==> config.mk <==
export PLATFORM = ihp-sg13g2
export DESIGN_NAME = rshift_arbiter
export DESIGN_NICKNAME = d
export VERILOG_FILES = /design/src/rtl/rshift_arbiter.sv
export SDC_FILE = /design/constraint.sdc
export NUM_CORES = 1
export LEC_CHECK = 0
export BUFFER_PORTS_ARGS = -buffer_cell sg13g2_buf_2
export CAP_MARGIN = 40
export CORE_MARGIN = 24
export CORE_UTILIZATION = 30
export DETAILED_ROUTE_END_ITERATION = 6
export PLACE_DENSITY = 0.5
export SLEW_MARGIN = 15
export SYNTH_ARGS = -nofsm -noshare
export SYNTH_HDL_FRONTEND = slang
export SYNTH_SLANG_ARGS = --single-unit
==> constraint.sdc <==
create_clock -name clk -period 3.9 [get_ports clk]
set_input_delay 0.585 -clock clk [delete_from_list [all_inputs] [get_ports clk]]
set_output_delay 0.585 -clock clk [all_outputs]
set_load 0.02 [all_outputs]
==> src/rtl/rshift_arbiter.sv <==
// Two-requester round-robin burst arbiter; each accepted beat is arithmetically
// right-shifted per element and presented on a single-entry output register.
module rshift_arbiter #(
  parameter int unsigned WIDTH_OUT = 16,
  parameter int unsigned ELEMS     = 8,
  parameter int unsigned BURST_LEN = 2,
  parameter int unsigned SHIFT_W   = 5
) (
  input  logic                         clk,
  input  logic                         rst_n,
  input  logic [SHIFT_W-1:0]           cfg_shift,
  input  logic                         in0_valid,
  input  logic                         in1_valid,
  output logic                         in0_ready,
  output logic                         in1_ready,
  input  logic [WIDTH_OUT*ELEMS-1:0]   in0_data,
  input  logic [WIDTH_OUT*ELEMS-1:0]   in1_data,
  output logic                         out_valid,
  input  logic                         out_ready,
  output logic [WIDTH_OUT*ELEMS-1:0]   out_data,
  output logic                         out_src,
  output logic                         out_last,
  output logic                         busy
);

  localparam int unsigned DATA_W = WIDTH_OUT * ELEMS;
  localparam int unsigned CNT_W  = (BURST_LEN > 1) ? $clog2(BURST_LEN) : 1;
  localparam logic [CNT_W-1:0] LAST_CNT = CNT_W'(BURST_LEN - 1);

  typedef enum logic {IDLE, BURST} state_e;

  state_e              state_q, state_d;
  logic                grant_q, grant_d;
  logic                prio_q, prio_d;
  logic [CNT_W-1:0]    cnt_q, cnt_d;
  logic [SHIFT_W-1:0]  shift_q, shift_d;
  logic                out_valid_q, out_valid_d;
  logic [DATA_W-1:0]   out_data_q, out_data_d;
  logic                out_src_q, out_src_d;
  logic                out_last_q, out_last_d;

  logic                drain_ok_c;
  logic                sel_valid_c;
  logic                accept_c;
  logic [DATA_W-1:0]   sel_data_c;
  logic [DATA_W-1:0]   shifted_c;
  logic [WIDTH_OUT-1:0] elem_c;

  // The output register can take a new beat when empty or draining this cycle.
  assign drain_ok_c  = !out_valid_q || out_ready;
  assign sel_valid_c = grant_q ? in1_valid : in0_valid;
  assign accept_c    = (state_q == BURST) && sel_valid_c && drain_ok_c;

  assign in0_ready = (state_q == BURST) && !grant_q && drain_ok_c;
  assign in1_ready = (state_q == BURST) &&  grant_q && drain_ok_c;

  // Per-element sign-filling shift; oversize shifts saturate to the sign bit.
  always_comb begin
    sel_data_c = grant_q ? in1_data : in0_data;
    shifted_c  = '0;
    elem_c     = '0;
    for (int i = 0; i < int'(ELEMS); i++) begin
      elem_c = sel_data_c[i*WIDTH_OUT +: WIDTH_OUT];
      if (32'(shift_q) >= WIDTH_OUT) begin
        shifted_c[i*WIDTH_OUT +: WIDTH_OUT] = {WIDTH_OUT{elem_c[WIDTH_OUT-1]}};
      end else begin
        shifted_c[i*WIDTH_OUT +: WIDTH_OUT] = WIDTH_OUT'($signed(elem_c) >>> shift_q);
      end
    end
  end

  always_comb begin
    state_d     = state_q;
    grant_d     = grant_q;
    prio_d      = prio_q;
    cnt_d       = cnt_q;
    shift_d     = shift_q;
    out_valid_d = out_valid_q;
    out_data_d  = out_data_q;
    out_src_d   = out_src_q;
    out_last_d  = out_last_q;

    case (state_q)
      IDLE: begin
        if (in0_valid || in1_valid) begin
          grant_d = (in0_valid && in1_valid) ? prio_q : in1_valid;
          shift_d = cfg_shift;
          cnt_d   = '0;
          state_d = BURST;
        end
      end
      BURST: begin
        if (accept_c) begin
          if (cnt_q == LAST_CNT) begin
            state_d = IDLE;
            cnt_d   = '0;
            prio_d  = !grant_q;
          end else begin
            cnt_d = cnt_q + CNT_W'(1);
          end
        end
      end
      default: state_d = IDLE;
    endcase

    // Accept reloads the register even while draining, so there is no bubble.
    if (accept_c) begin
      out_valid_d = 1'b1;
      out_data_d  = shifted_c;
      out_src_d   = grant_q;
      out_last_d  = (cnt_q == LAST_CNT);
    end else if (out_ready) begin
      out_valid_d = 1'b0;
    end
  end

  always_ff @(posedge clk or negedge rst_n) begin
    if (!rst_n) begin
      state_q     <= IDLE;
      grant_q     <= 1'b0;
      prio_q      <= 1'b0;
      cnt_q       <= '0;
      shift_q     <= '0;
      out_valid_q <= 1'b0;
      out_data_q  <= '0;
      out_src_q   <= 1'b0;
      out_last_q  <= 1'b0;
    end else begin
      state_q     <= state_d;
      grant_q     <= grant_d;
      prio_q      <= prio_d;
      cnt_q       <= cnt_d;
      shift_q     <= shift_d;
      out_valid_q <= out_valid_d;
      out_data_q  <= out_data_d;
      out_src_q   <= out_src_d;
      out_last_q  <= out_last_d;
    end
  end

  assign out_valid = out_valid_q;
  assign out_data  = out_data_q;
  assign out_src   = out_src_q;
  assign out_last  = out_last_q;
  assign busy      = (state_q == BURST);

endmodule

== Yosys cells after proc, flatten, opt, wreduce, memory -nomap -nowiden ==
Cells that the tools add are included.
Storage, ports and cells
  output and inout port bits: 134
  input bits: 266
  word-level logic and storage cells: 58
  register bits after elaboration: 140
Cells by class
  shifts and indexed selects: 8
  mux-type cells: 21
  $lt $le $gt $ge: 1
  add/sub/neg operators: 1
  eq/ne operators: 2
  bitwise operators: 1
  reduce and logical (&&, ||, !) cells: 15
Operators by type and width (number)
  2-to-1 mux 128 bit: 1
  2-to-1 mux 16 bit: 8
  >>> shifter 16 x 5 -> 16 bit: 8
  2-to-1 mux 1 bit: 10
  logical AND 1 bit: 7
  >= comparator 5 bit, second input constant: 1
  one-hot mux 1 bit (2 select lines): 2
  AND reduction 2 bit: 2
  AND reduction 3 bit: 1
  logical NOT 1 bit: 2
  logical OR 1 bit: 2
  inequality test 2 x 1 -> 1 bit, second input constant: 1
  inequality test 2 bit, second input constant: 1
  nonzero test 2 bit: 1
  adder 1 bit, second input constant: 1
  inverter 1 bit: 1

== Longest topological paths before layout ==
Gate-level depths: netlist of the first run.
  depth after elaboration: 5
  depth in mapped cells: 9
  mapped depth without buffers: 5

== Worst setup path before layout of the first run ==
No wires, ideal clock.
  path kind: in2out
  start: input port out_ready
  end: output port in0_ready
  cell stages on the path: 4
  path slack: 2.280 ns
  path buffers: 1
  data arrival time: 1.035 ns
  path through: nand2b_1 and2_1 buf_1 nor2b_1
On the way
  cells in the longest elaborated chain, start to end: 2
RTL lines
  from (decl): line 19  | input logic out_ready,
  logical OR 1 bit: line 50  | assign drain_ok_c = !out_valid_q || out_ready;
  logical AND 1 bit: line 54  | assign in0_ready = (state_q == BURST) && !grant_q && drain_ok_c;
  to (decl): line 14  | output logic in0_ready,
Every way passes these cells.

== Worst setup path after layout of the first run ==
  start: register grant_q
  end: register out_data_q[99], in the netlist out_data[99]
On the way
  cells in the longest elaborated chain, start to end: 3
  elaborated cells on any way between the ends: 6
  those cells by class: shift: 1; mux: 3; reduce/logical: 2
RTL lines
  from (decl): line 33  | logic grant_q, grant_d;
  from (signal assigned): line 130  | grant_q <= grant_d;
  2-to-1 mux 128 bit / 2-to-1 mux 1 bit (equally long branches): line 59, 51
  >>> shifter 16 x 5 -> 16 bit / logical AND 1 bit (equally long branches): line 67, 52
  2-to-1 mux 16 bit / logical AND 1 bit (equally long branches): line 64, 52
  to (signal assigned): line 135  | out_data_q <= out_data_d;
  to (decl): line 38  | logic [DATA_W-1:0] out_data_q, out_data_d;
Several ways; a longest one is shown, not always the timed one.
A chain may end at the register's enable or synchronous reset.

==> metrics, run 1 <==
outcome finished with violations; violated checks max-fanout violations; vias per cell slightly above 7; Largest stage delay, worst path 0.37 ns; Worst R2R Setup Slack between 1 and 1.5 ns; total design power roughly 0.014 W; Yosys reg bits 140; layout cell share with drive strength beyond 1 between 20% and 30%; Layout Nets between 1500 and 2000; Synth Net Count around 1500; critical path, cell by cell buf_1 -> buf_1 -> buf_1 -> buf_1 -> mux4_1 -> mux4_1 -> a221oi_1 -> a21oi_1; pwr/cell area between 400 and 500 nW/um^2; Final Non-Filler Cells around 1700; post-layout min period about 2.4 ns; Hold WC Path Type reg2reg; Synth area leaders mux4_1 (29%), dfrbpq_1 (28%), mux2_1 (13%); WP buf/inv 4; CP top delay family buffers and inverters; GRT overflow 0; HP Start out_data[11]; Peak VDD IR ~12 mV; hold_buf cts 0; synth warn 1; most numerous cell in the Yosys netlist mux4_1; CP Data Required Time a little over 4 ns; R2R Path Start grant_q; Metal4 WL ~2000 um; WL per Instance between 40 and 50 um; vias in the first global route about 14000; clock slew at the register clock pins of the worst setup and hold paths around 0.02 ns; Die Span X 333 um; wl on Metal2 around 37000 um; Least-Margin Pin Slew roughly 0.6 ns; RSZ-0062 raised after global routing false; fin crit share about 62%; fmax a little over 0.4 GHz; Hold WS roughly 0.28 ns; Mean Syn Cell Area between 15 and 20 um^2; die outline height ~330 um; Skew-Pair Late Insertion Delay about 0.29 ns; Setup crit end kind register; DRC Markers 0; initial antenna violation count 0; Hold Crit Endpoint out_data[11]; DRT iter0 DRCs between 700 and 800; post-synth top area cell mux4_1; Syn Inst Count between 1000 and 1500; relative max-transition margin between 70% and 80%; prevailing post-synth register cell dfrbpq_1; FF-to-FF End out_data[99]; setup violators final 0; Layout area overhead 20.3%; tap cell count 0; largest net degree at the start of global routing 17; gpl congestion between 0.6 and 0.7; Sink Count 140; Initial Util 30.6%; WS Path Type reg2reg; TritonCTS Buffers slightly below 50; Yosys cell types 29; crit-path most repeated cell buf_1; Worst Path Max Fanout 8; Setup TNS Final 0 ns; max-fanout violation count 1; H-Tree Depth 5; startpoint types register; Synth Cell Area between 20000 and 25000 um^2; Antenna diodes 0; Leakage 3350 nW; Antenna Nets Post-Route 0; post-CTS setup buffers 0; Clock Skew ~0.0053 ns; core area 79800 um^2; first-pass GRT wire length roughly 120000 um; # resized after CTS 0; GRT Resource Usage Total between 9 and 10%; final hold violation count 0; Slew Viols, Final 0; cell depth of the worst flop-to-flop path 8; # IOs 400; most frequent cells after synthesis mux4_1 (183), mux2_1 (173), dfrbpq_1 (140); IO buf count ~400; CTS tree done; DR WL Metal3 approximately 46000 um; slowest CP cell mux4_1; Pre-antenna DRT Iters 5; placed cell count 1654; die outline area about 110000 um^2; Clock Tree Root buf_16; CTS max path bufs 3; Yosys top cell area share between 20% and 30%; hold path depth 2; Filler Cells Inserted 5057; hpwl dp roughly 74000 um; vias after detailed routing between 10000 and 15000; Arrival @ worst endpoint roughly 2.6 ns; wirelength, routed between 80000 and 90000 um; sequential fraction of the synthesis area ~28%; num rows between 70 and 80; max cap viols 0
metrics by stage:
step | setup slack (ns) | cell area (um^2) | utilization (%)
2_1_floorplan | 2.28 | 24400 | -
3_3_place_gp | 1.55 | 27100 | 34.0
3_5_place_dp | 1.51 | 27100 | 34.0
4_1_cts | 1.49 | 29400 | 36.9
5_1_grt | 1.32 | 29400 | 36.9
6_report | 1.47 | 29400 | 36.9
layout make-up:
cell class	instances	area [um^2]	share of cell area [%]
Clock buffer	49	2220	7.56
Clock inverter	12	65.3	0.222
Inverter	89	484	1.65
Multi-Input combinational cell	844	14800	50.4
Sequential cell	140	6860	23.3
Timing Repair Buffer	581	4950	16.8
worst register-to-register path: cells and delay by family (launching register included):
kind	cells	stage delay (ns)
buf+inv	4	1.18
flops	1	0.34
mux	2	0.60
compound gates	2	0.18
state kept, by name, summed over array words and instances, names as in the netlist:
name       flops
out_data     128
shift_q        5
busy           1
cnt_q          1
grant_q        1
out_last       1
out_src        1
out_valid      1
prio_q         1
how the worst max path moves through the flow:
| stage | start | to | slack (ns) | cells after the start |
|---|---|---|---|---|
| 5_1_grt | grant_q | out_data[99] | 1.32 | 8 |
| 4_1_cts | grant_q | out_data[99] | 1.49 | 8 |
| 3_3_place_gp | grant_q | out_data[99] | 1.55 | 8 |
| 6_report | grant_q | out_data[99] | 1.47 | 8 |
| 2_1_floorplan | out_ready | in0_ready | 2.28 | 4 |
| 3_5_place_dp | grant_q | out_data[99] | 1.51 | 8 |
power by group:
group	internal (W)	switching, W
Clock	0.00183	0.000659
Sequential	0.00296	0.000329
Combinational	0.00384	0.00410
Total	0.00862	0.00509
cells in the final DEF, fill, tap and decap left out:
cell type  synthesis  layout
nand2b_1           3       3
buf_1             29     177
nand3b_1           1       1
mux2_2             2       2
buf_16             5      49
nor3_1             2       2
or2_1             15      15
nand2_1          106     106
o21ai_1           72      72
inv_1             89     101
mux4_1           183     183
nor2b_1           11      11
a21oi_2            7       7
a21o_1            11      11
or3_1              1       1
a21oi_1           57      57
a221oi_1          50      50
nand3_1            1       1
mux2_1           173     173
buf_2             46     404
nor2_2             1       1
dfrbpq_1         140     140
a22oi_1           97      97
nor4_1             1       1
and2_1             5       5
nor2_1            44      44
and3_1             1       1
cell families (layout without fill, tap and decap cells):
group | Yosys count | after routing | share of synthesized area (%)
flops | 140 | 140 | 28.1
compound gates | 294 | 294 | 13.1
simple gates | 192 | 192 | 6.07
buf+inv | 244 | 731 | 11.3
mux | 358 | 358 | 41.5
metal layers:
metal,share of wire [%],track usage [%],up-vias
Metal3,54,19.0,238
Metal5,0.15,0.0521,-
Metal1,-,-,5982
Metal4,2.4,0.228,4
Metal2,43,19.7,6059
No activity file was read; power rests on OpenSTA's default activity.
==> run 2: changes to the inputs <==
==> constraint.sdc (replaced) <==
create_clock -name clk -period 2.5 [get_ports clk]
set_input_delay 0.375 -clock clk [delete_from_list [all_inputs] [get_ports clk]]
set_output_delay 0.375 -clock clk [all_outputs]
set_load 0.02 [all_outputs]
==> metrics, run 2 (same netlist as run 1, synthesis figures left out) <==
largest net degree at the start of global routing 17 (unchanged); max cap viols 0 (unchanged); critical path, cell by cell buf_2 -> or3_1 -> nor2_1 -> buf_1 -> nor2_1 -> a21oi_1 -> o21ai_1; Largest stage delay, worst path 0.61 ns (+0.24 ns); vias per cell 7.13 (-0.45%); Die Span X 333 um (unchanged); GRT Resource Usage Total 9.84% (+0.065 points); Skew-Pair Late Insertion Delay 0.30 ns (about the same); Largest register FFs 128 (unchanged); fin crit share 79.1% (+17 points); Clock Tree Root buf_16; GRT overflow 0 (unchanged); post-layout min period 1.98 ns (-0.448 ns); # IOs 400 (unchanged); Antenna Nets Post-Route 0 (unchanged); Filler Cells Inserted 5028 (-0.57%); vias after detailed routing 12477 (+1.6%); # resized after CTS 0 (unchanged); setup violators final 0 (unchanged); Hold WS 0.251 ns (-0.0264 ns); violated checks max-fanout violations; die outline height 333 um (unchanged); TritonCTS Buffers 49 (unchanged); hpwl dp 74700 um (+1.3%); vias in the first global route 13656 (-0.83%); Pre-antenna DRT Iters 5 (unchanged); pwr/cell area 726 nW/um^2 (+56%); clock slew at the register clock pins of the worst setup and hold paths 0.02 ns (about the same); relative max-transition margin 71.2% (-4.4 points); Slew Viols, Final 0 (unchanged); CTS tree done; Worst Path Max Fanout 8 (unchanged); tap cell count 0 (unchanged); post-CTS setup buffers 0 (unchanged); Setup TNS Final 0 ns (unchanged); CTS max path bufs 3 (unchanged); Setup crit end kind register; commonest non-fill, non-tap cell in the layout buf_2; gpl congestion 0.614 (-2.2%); Peak VDD IR 16.7 mV (+40%); Hold WC Path Type in2reg; DRC Markers 0 (unchanged); core area 79800 um^2 (unchanged); final hold violation count 0 (unchanged); Initial Util 30.6% (unchanged); CP Data Required Time 2.67 ns (-1.40 ns); max-fanout violation count 1 (unchanged); Final Non-Filler Cells 1750 (+2.0%); slowest CP cell nor2_1; layout cell share with drive strength beyond 1 28.9% (+1.9 points); H-Tree Depth 5 (unchanged); IO buf count 399 (unchanged); most frequent cells in the layout buf_2 (433), mux4_1 (183), mux2_1 (173); wirelength, routed 86500 um (+1.3%); startpoint types register; CP top delay family simple AND/OR/NAND/NOR gates; initial antenna violation count 0 (unchanged); Least-Margin Pin Slew 0.722 ns (+0.111 ns); outcome finished with violations; die outline area 111000 um^2 (unchanged); Layout Nets 2006 (+1.8%); placed cell count 1689 (+2.1%); DRT iter0 DRCs 797 (+5.7%); Antenna diodes 0 (unchanged); Layout area overhead 22.3%; RSZ-0062 raised after global routing false; fmax 0.506 GHz (+23%); Clock Skew 0.00852 ns (+0.00324 ns); WP buf/inv 2 (-2); num rows 74 (unchanged); total design power 0.0217 W (+58%); WS Path Type reg2reg; WL per Instance 49.4 um (-0.75%); first-pass GRT wire length 118000 um (-0.30%); hold_buf cts 0 (unchanged); Arrival @ worst endpoint 2.14 ns (-0.45 ns); Sink Count 140 (unchanged); crit-path most repeated cell nor2_1; Leakage 3330 nW (-0.57%)
==> run 2: cell count changes in the layout (fill, tap and decap cells not counted) <==
cell   delta
buf_2    +29
buf_8     +7
buf_4     +7
buf_1     -8
==> run 2: where the power goes <==
group	total (W)	switching, W	internal [W]
Clock	0.00388	0.00102	0.00285
Combinational	0.0127	0.00650	0.00619
Sequential	0.00513	0.000516	0.00461
Total	0.0217	0.00804	0.0137
==> run 2: worst register-to-register path, stage delays in order, from the launching register on <==
cell	delay, ns
dfrbpq_1	0.20
buf_2	0.16
or3_1	0.30
nor2_1	0.61
buf_1	0.29
nor2_1	0.08
a21oi_1	0.14
o21ai_1	0.08
==> run 2: routing by layer <==
layer | wire length, um | vias up | GRT usage (%) | part of all wire [%]
Metal2 | 37700 | 6096 | 20.1 | 44
Metal1 | - | 6074 | - | -
Metal5 | 144 | - | 0.0551 | 0.17
Metal4 | 1900 | 6 | 0.00760 | 2.2
Metal3 | 46700 | 301 | 19.2 | 54
==> run 2: area by class of cell <==
type                       instances  area [um^2]  area share [%]
inverter                          89          484            1.62
multi-input combinational        844        14800            49.6
clock buffer                      49         2220            7.44
clock inverter                    12         65.3           0.219
timing repair buffer             616         5420            18.1
sequential                       140         6860            23.0
==> run 2: final timing paths <==
check,startpoint,end,slack (ns),cells after the start
max in group asynchronous,rst_n,out_data[106],1.37,4
hold / removal,cfg_shift[3],shift_q[3],0.25,3
setup reg to reg,shift_q[3],out_data[29],0.52,7
hold reg to reg,out_data[92],out_data[92],0.28,2
min in group asynchronous,rst_n,out_last,0.46,2
setup / recovery,shift_q[3],out_data[29],0.52,7
==> run 2: through the flow <==
step / utilization (%) / setup WS [ns] / instance area [um^2]
2_1_floorplan: - / 1.24 / 24400
3_5_place_dp: 34.6 / 0.577 / 27600
3_3_place_gp: 34.6 / 0.525 / 27600
4_1_cts: 37.5 / 0.531 / 29900
6_report: 37.5 / 0.523 / 29900
5_1_grt: 37.5 / 0.380 / 29900
==> run 3: changes to the inputs <==
--- a/config.mk
+++ b/config.mk
@@ -5,6 +5,7 @@
 export SDC_FILE = /design/constraint.sdc
 export NUM_CORES = 1
 export LEC_CHECK = 0
+export ABC_AREA = 1
 export BUFFER_PORTS_ARGS = -buffer_cell sg13g2_buf_2
 export CAP_MARGIN = 40
 export CORE_MARGIN = 24
==> constraint.sdc (replaced) <==
create_clock -name clk -period 2 [get_ports clk]
set_input_delay 0.3 -clock clk [delete_from_list [all_inputs] [get_ports clk]]
set_output_delay 0.3 -clock clk [all_outputs]
set_load 0.02 [all_outputs]
==> metrics, run 3 <==
Setup crit end kind register; Yosys cell types 28 (-3.4%); Final Non-Filler Cells 2507 (+43%); post-layout min period 1.84 ns (-0.133 ns); internal power 0.0142 W (+4.3%); Clock Skew 0.00627 ns (-0.00225 ns); pwr/cell area 854 nW/um^2 (+18%); hpwl dp 79200 um (+6.0%); largest net degree at the start of global routing 17 (unchanged); hold_buf cts 0 (unchanged); vias in the first global route 16506 (+21%); sequential power share 25.5% (+1.9 points); Layout area overhead 21.1%; startpoint types register; vias per cell 6.19 (-13%); GRT Resource Usage Total 10.5% (+0.64 points); IO buf count 399 (unchanged); outcome finished with violations; TritonCTS Buffers 49 (unchanged); # IOs 400 (unchanged); gr busiest metal Metal2; Largest register FFs 128 (unchanged); first-pass GRT wire length 128000 um (+8.2%); slowest CP cell dfrbpq_1; Mean Syn Cell Area 12.5 um^2 (-37%); num rows 74 (unchanged); CTS max path bufs 3 (unchanged); Leakage 3260 nW (-2.1%); layout cell share with drive strength beyond 1 29.9% (+0.96 points); crit-path most repeated cell nand2_1; WL per Instance 36.2 um (-27%); Slew Viols, Final 0 (unchanged); fin crit share 92.2% (+13 points); vias after detailed routing 15523 (+24%); CP Data Required Time 2.18 ns (-0.49 ns); Skew-Pair Late Insertion Delay 0.30 ns (about the same); total design power 0.0251 W (+16%); Switching Share 43.3% (+6.3 points); post-CTS setup buffers 0 (unchanged); GRT Metal2 Usage 21.7% (+1.6 points); Antenna Nets Post-Route 0 (unchanged); fmax 0.542 GHz (+7.2%); CP top delay family simple AND/OR/NAND/NOR gates; Hold WC Path Type in2reg; commonest non-fill, non-tap cell in the layout nand3_1; gpl congestion 0.605 (-1.5%); Synth Cell Area 24300 um^2 (-0.59%); prevailing post-synth register cell dfrbpq_1; final core occ 37.0% (-0.44 points); initial antenna violation count 0 (unchanged); sequential fraction of the synthesis area 28.2% (+0.16 points); clock share of power 19.5% (+1.6 points); synth warn 1 (unchanged); Synth Net Count 2208 (+48%); Yosys reg bits 140 (unchanged); # resized after CTS 0 (unchanged); Least-Margin Pin Slew 0.448 ns (-0.274 ns); max cap viols 0 (unchanged); placed cell count 2446 (+45%); Yosys top cell area share 28.2% (-0.30 points); Antenna diodes 0 (unchanged); Initial Util 30.6% (-0.077 points); post-synth top area cell dfrbpq_1; most frequent cells after synthesis nand3_1 (729), nand2_1 (356), nand2_2 (162); max-fanout violation count 1 (unchanged); core area 79500 um^2 (-0.34%); violated checks max-fanout violations; Pre-antenna DRT Iters 4 (-1); Arrival @ worst endpoint 2.02 ns (-0.12 ns); H-Tree Depth 5 (unchanged); final hold violation count 0 (unchanged); Syn Inst Count 1942 (+58%); DRC Markers 0 (unchanged); Worst Path Max Fanout 8 (unchanged); Layout Nets 2763 (+38%); Sink Count 140 (unchanged); die outline area 111000 um^2 (-0.50%); WS Path Type reg2reg; wirelength, routed 90800 um (+5.0%); Largest stage delay, worst path 0.31 ns (-0.30 ns); Die Span X 333 um (-0.25%); critical path, cell by cell buf_4 -> buf_1 -> buf_1 -> buf_1 -> nand2_1 -> nand3_1 -> nand3_1 -> nand2_1 -> nand2_1 -> nand2_2 -> nand2_1 -> nor2b_2 -> nor2_2; Peak VDD IR 21.2 mV (+27%); Metal4 Usage GRT 0.408% (+0.40 points); Synth area leaders dfrbpq_1 (28%), nand3_1 (27%), nand2_1 (11%); relative max-transition margin 82.1% (+11 points); GRT overflow 0 (unchanged); DRT iter0 DRCs 832 (+4.4%); Net Sw Power 0.0109 W (+36%); tap cell count 0 (unchanged); RSZ-0062 raised after global routing false; most numerous cell in the Yosys netlist nand3_1; grt Metal3 use 19.8% (+0.63 points); Clock Tree Root buf_16; combinational share of power 55.0% (-3.5 points); Setup TNS Final 0 ns (unchanged); most frequent cells in the layout nand3_1 (729), buf_2 (417), nand2_1 (356); die outline height 333 um (-0.25%); CTS tree done; setup violators final 0 (unchanged); clock slew at the register clock pins of the worst setup and hold paths 0.02 ns (about the same); WP buf/inv 4 (+2)
-- run 3: cell count changes in the layout (fill, tap and decap cells not counted), moves of 66 or more --
cell / previous run / this run
nand2_2: 0 / 162
nand3_1: 1 / 729
o21ai_1: 72 / 6
mux2_1: 173 / 2
nand2_1: 106 / 356
buf_1: 169 / 241
mux4_1: 183 / 0
-- run 3: routing by layer --
layer,up-vias,routed length [um]
Metal1,7807,-
Metal2,7360,40500
Metal3,340,47500
Metal4,16,2530
Metal5,-,269
-- run 3: worst paths after layout --
check,depth (start not counted),endpoint,slack [ns],startpoint
max,13,out_data[4],0.16,grant_q
min,3,shift_q[1],0.18,cfg_shift[1]
max reg2reg,13,out_data[4],0.16,grant_q
min reg2reg,2,out_data[28],0.29,out_data[28]
max in group asynchronous,3,out_data[67],1.12,rst_n
min in group asynchronous,2,out_data[16],0.48,rst_n
-- run 3: layout make-up --
| cell class | count | area [um^2] |
|---|---|---|
| Timing Repair Buffer | 665 | 5670 |
| Multi-Input combinational cell | 1566 | 14100 |
| Sequential cell | 140 | 6860 |
| Fill cell | 5419 | 50100 |
| Clock buffer | 49 | 2220 |
| Clock inverter | 12 | 65.3 |
| Inverter | 75 | 470 |
-- run 3: kinds of logic (layout without fill, tap and decap cells) --
logic type	count (synthesis)	after routing	synth area share [%]
and+or+nand+nor	1467	1467	53.9
muxes	2	2	0.149
buffers and inverters	236	801	13.6
DFF	140	140	28.2
AOI/OAI and AO/OA	97	97	4.15
-- run 3: stage by stage --
| step | hold slack (ns) | worst slack, ns | area (um^2) |
|---|---|---|---|
| after CTS | 0.140 | 0.118 | 29400 |
| after detailed placement | 0.289 | 0.121 | 27100 |
| final | 0.180 | 0.156 | 29400 |
| after floorplan | 0.266 | 0.766 | 24300 |
| after global routing | 0.129 | 0.00946 | 29400 |
| after global placement | 0.287 | 0.162 | 27100 |
-- run 3: worst min-delay path: cells and delay by family --
family | cells | cell delay, ns
AOI/OAI and AO/OA | 1 | 0.03
buffers and inverters | 1 | 0.05
and+or+nand+nor | 1 | 0.03
-- run 3: power groups by stage --
stage | Combinational, W | Clock [W] | Sequential [W]
finish | 0.0138 | 0.00489 | 0.00641
global route | 0.0153 | 0.00507 | 0.00655
CTS | 0.0138 | 0.00492 | 0.00644
detailed placement | 0.0137 | 0 | 0.00644
global placement | 0.0137 | 0 | 0.00644
floorplan | 0.00978 | 0 | 0.00696
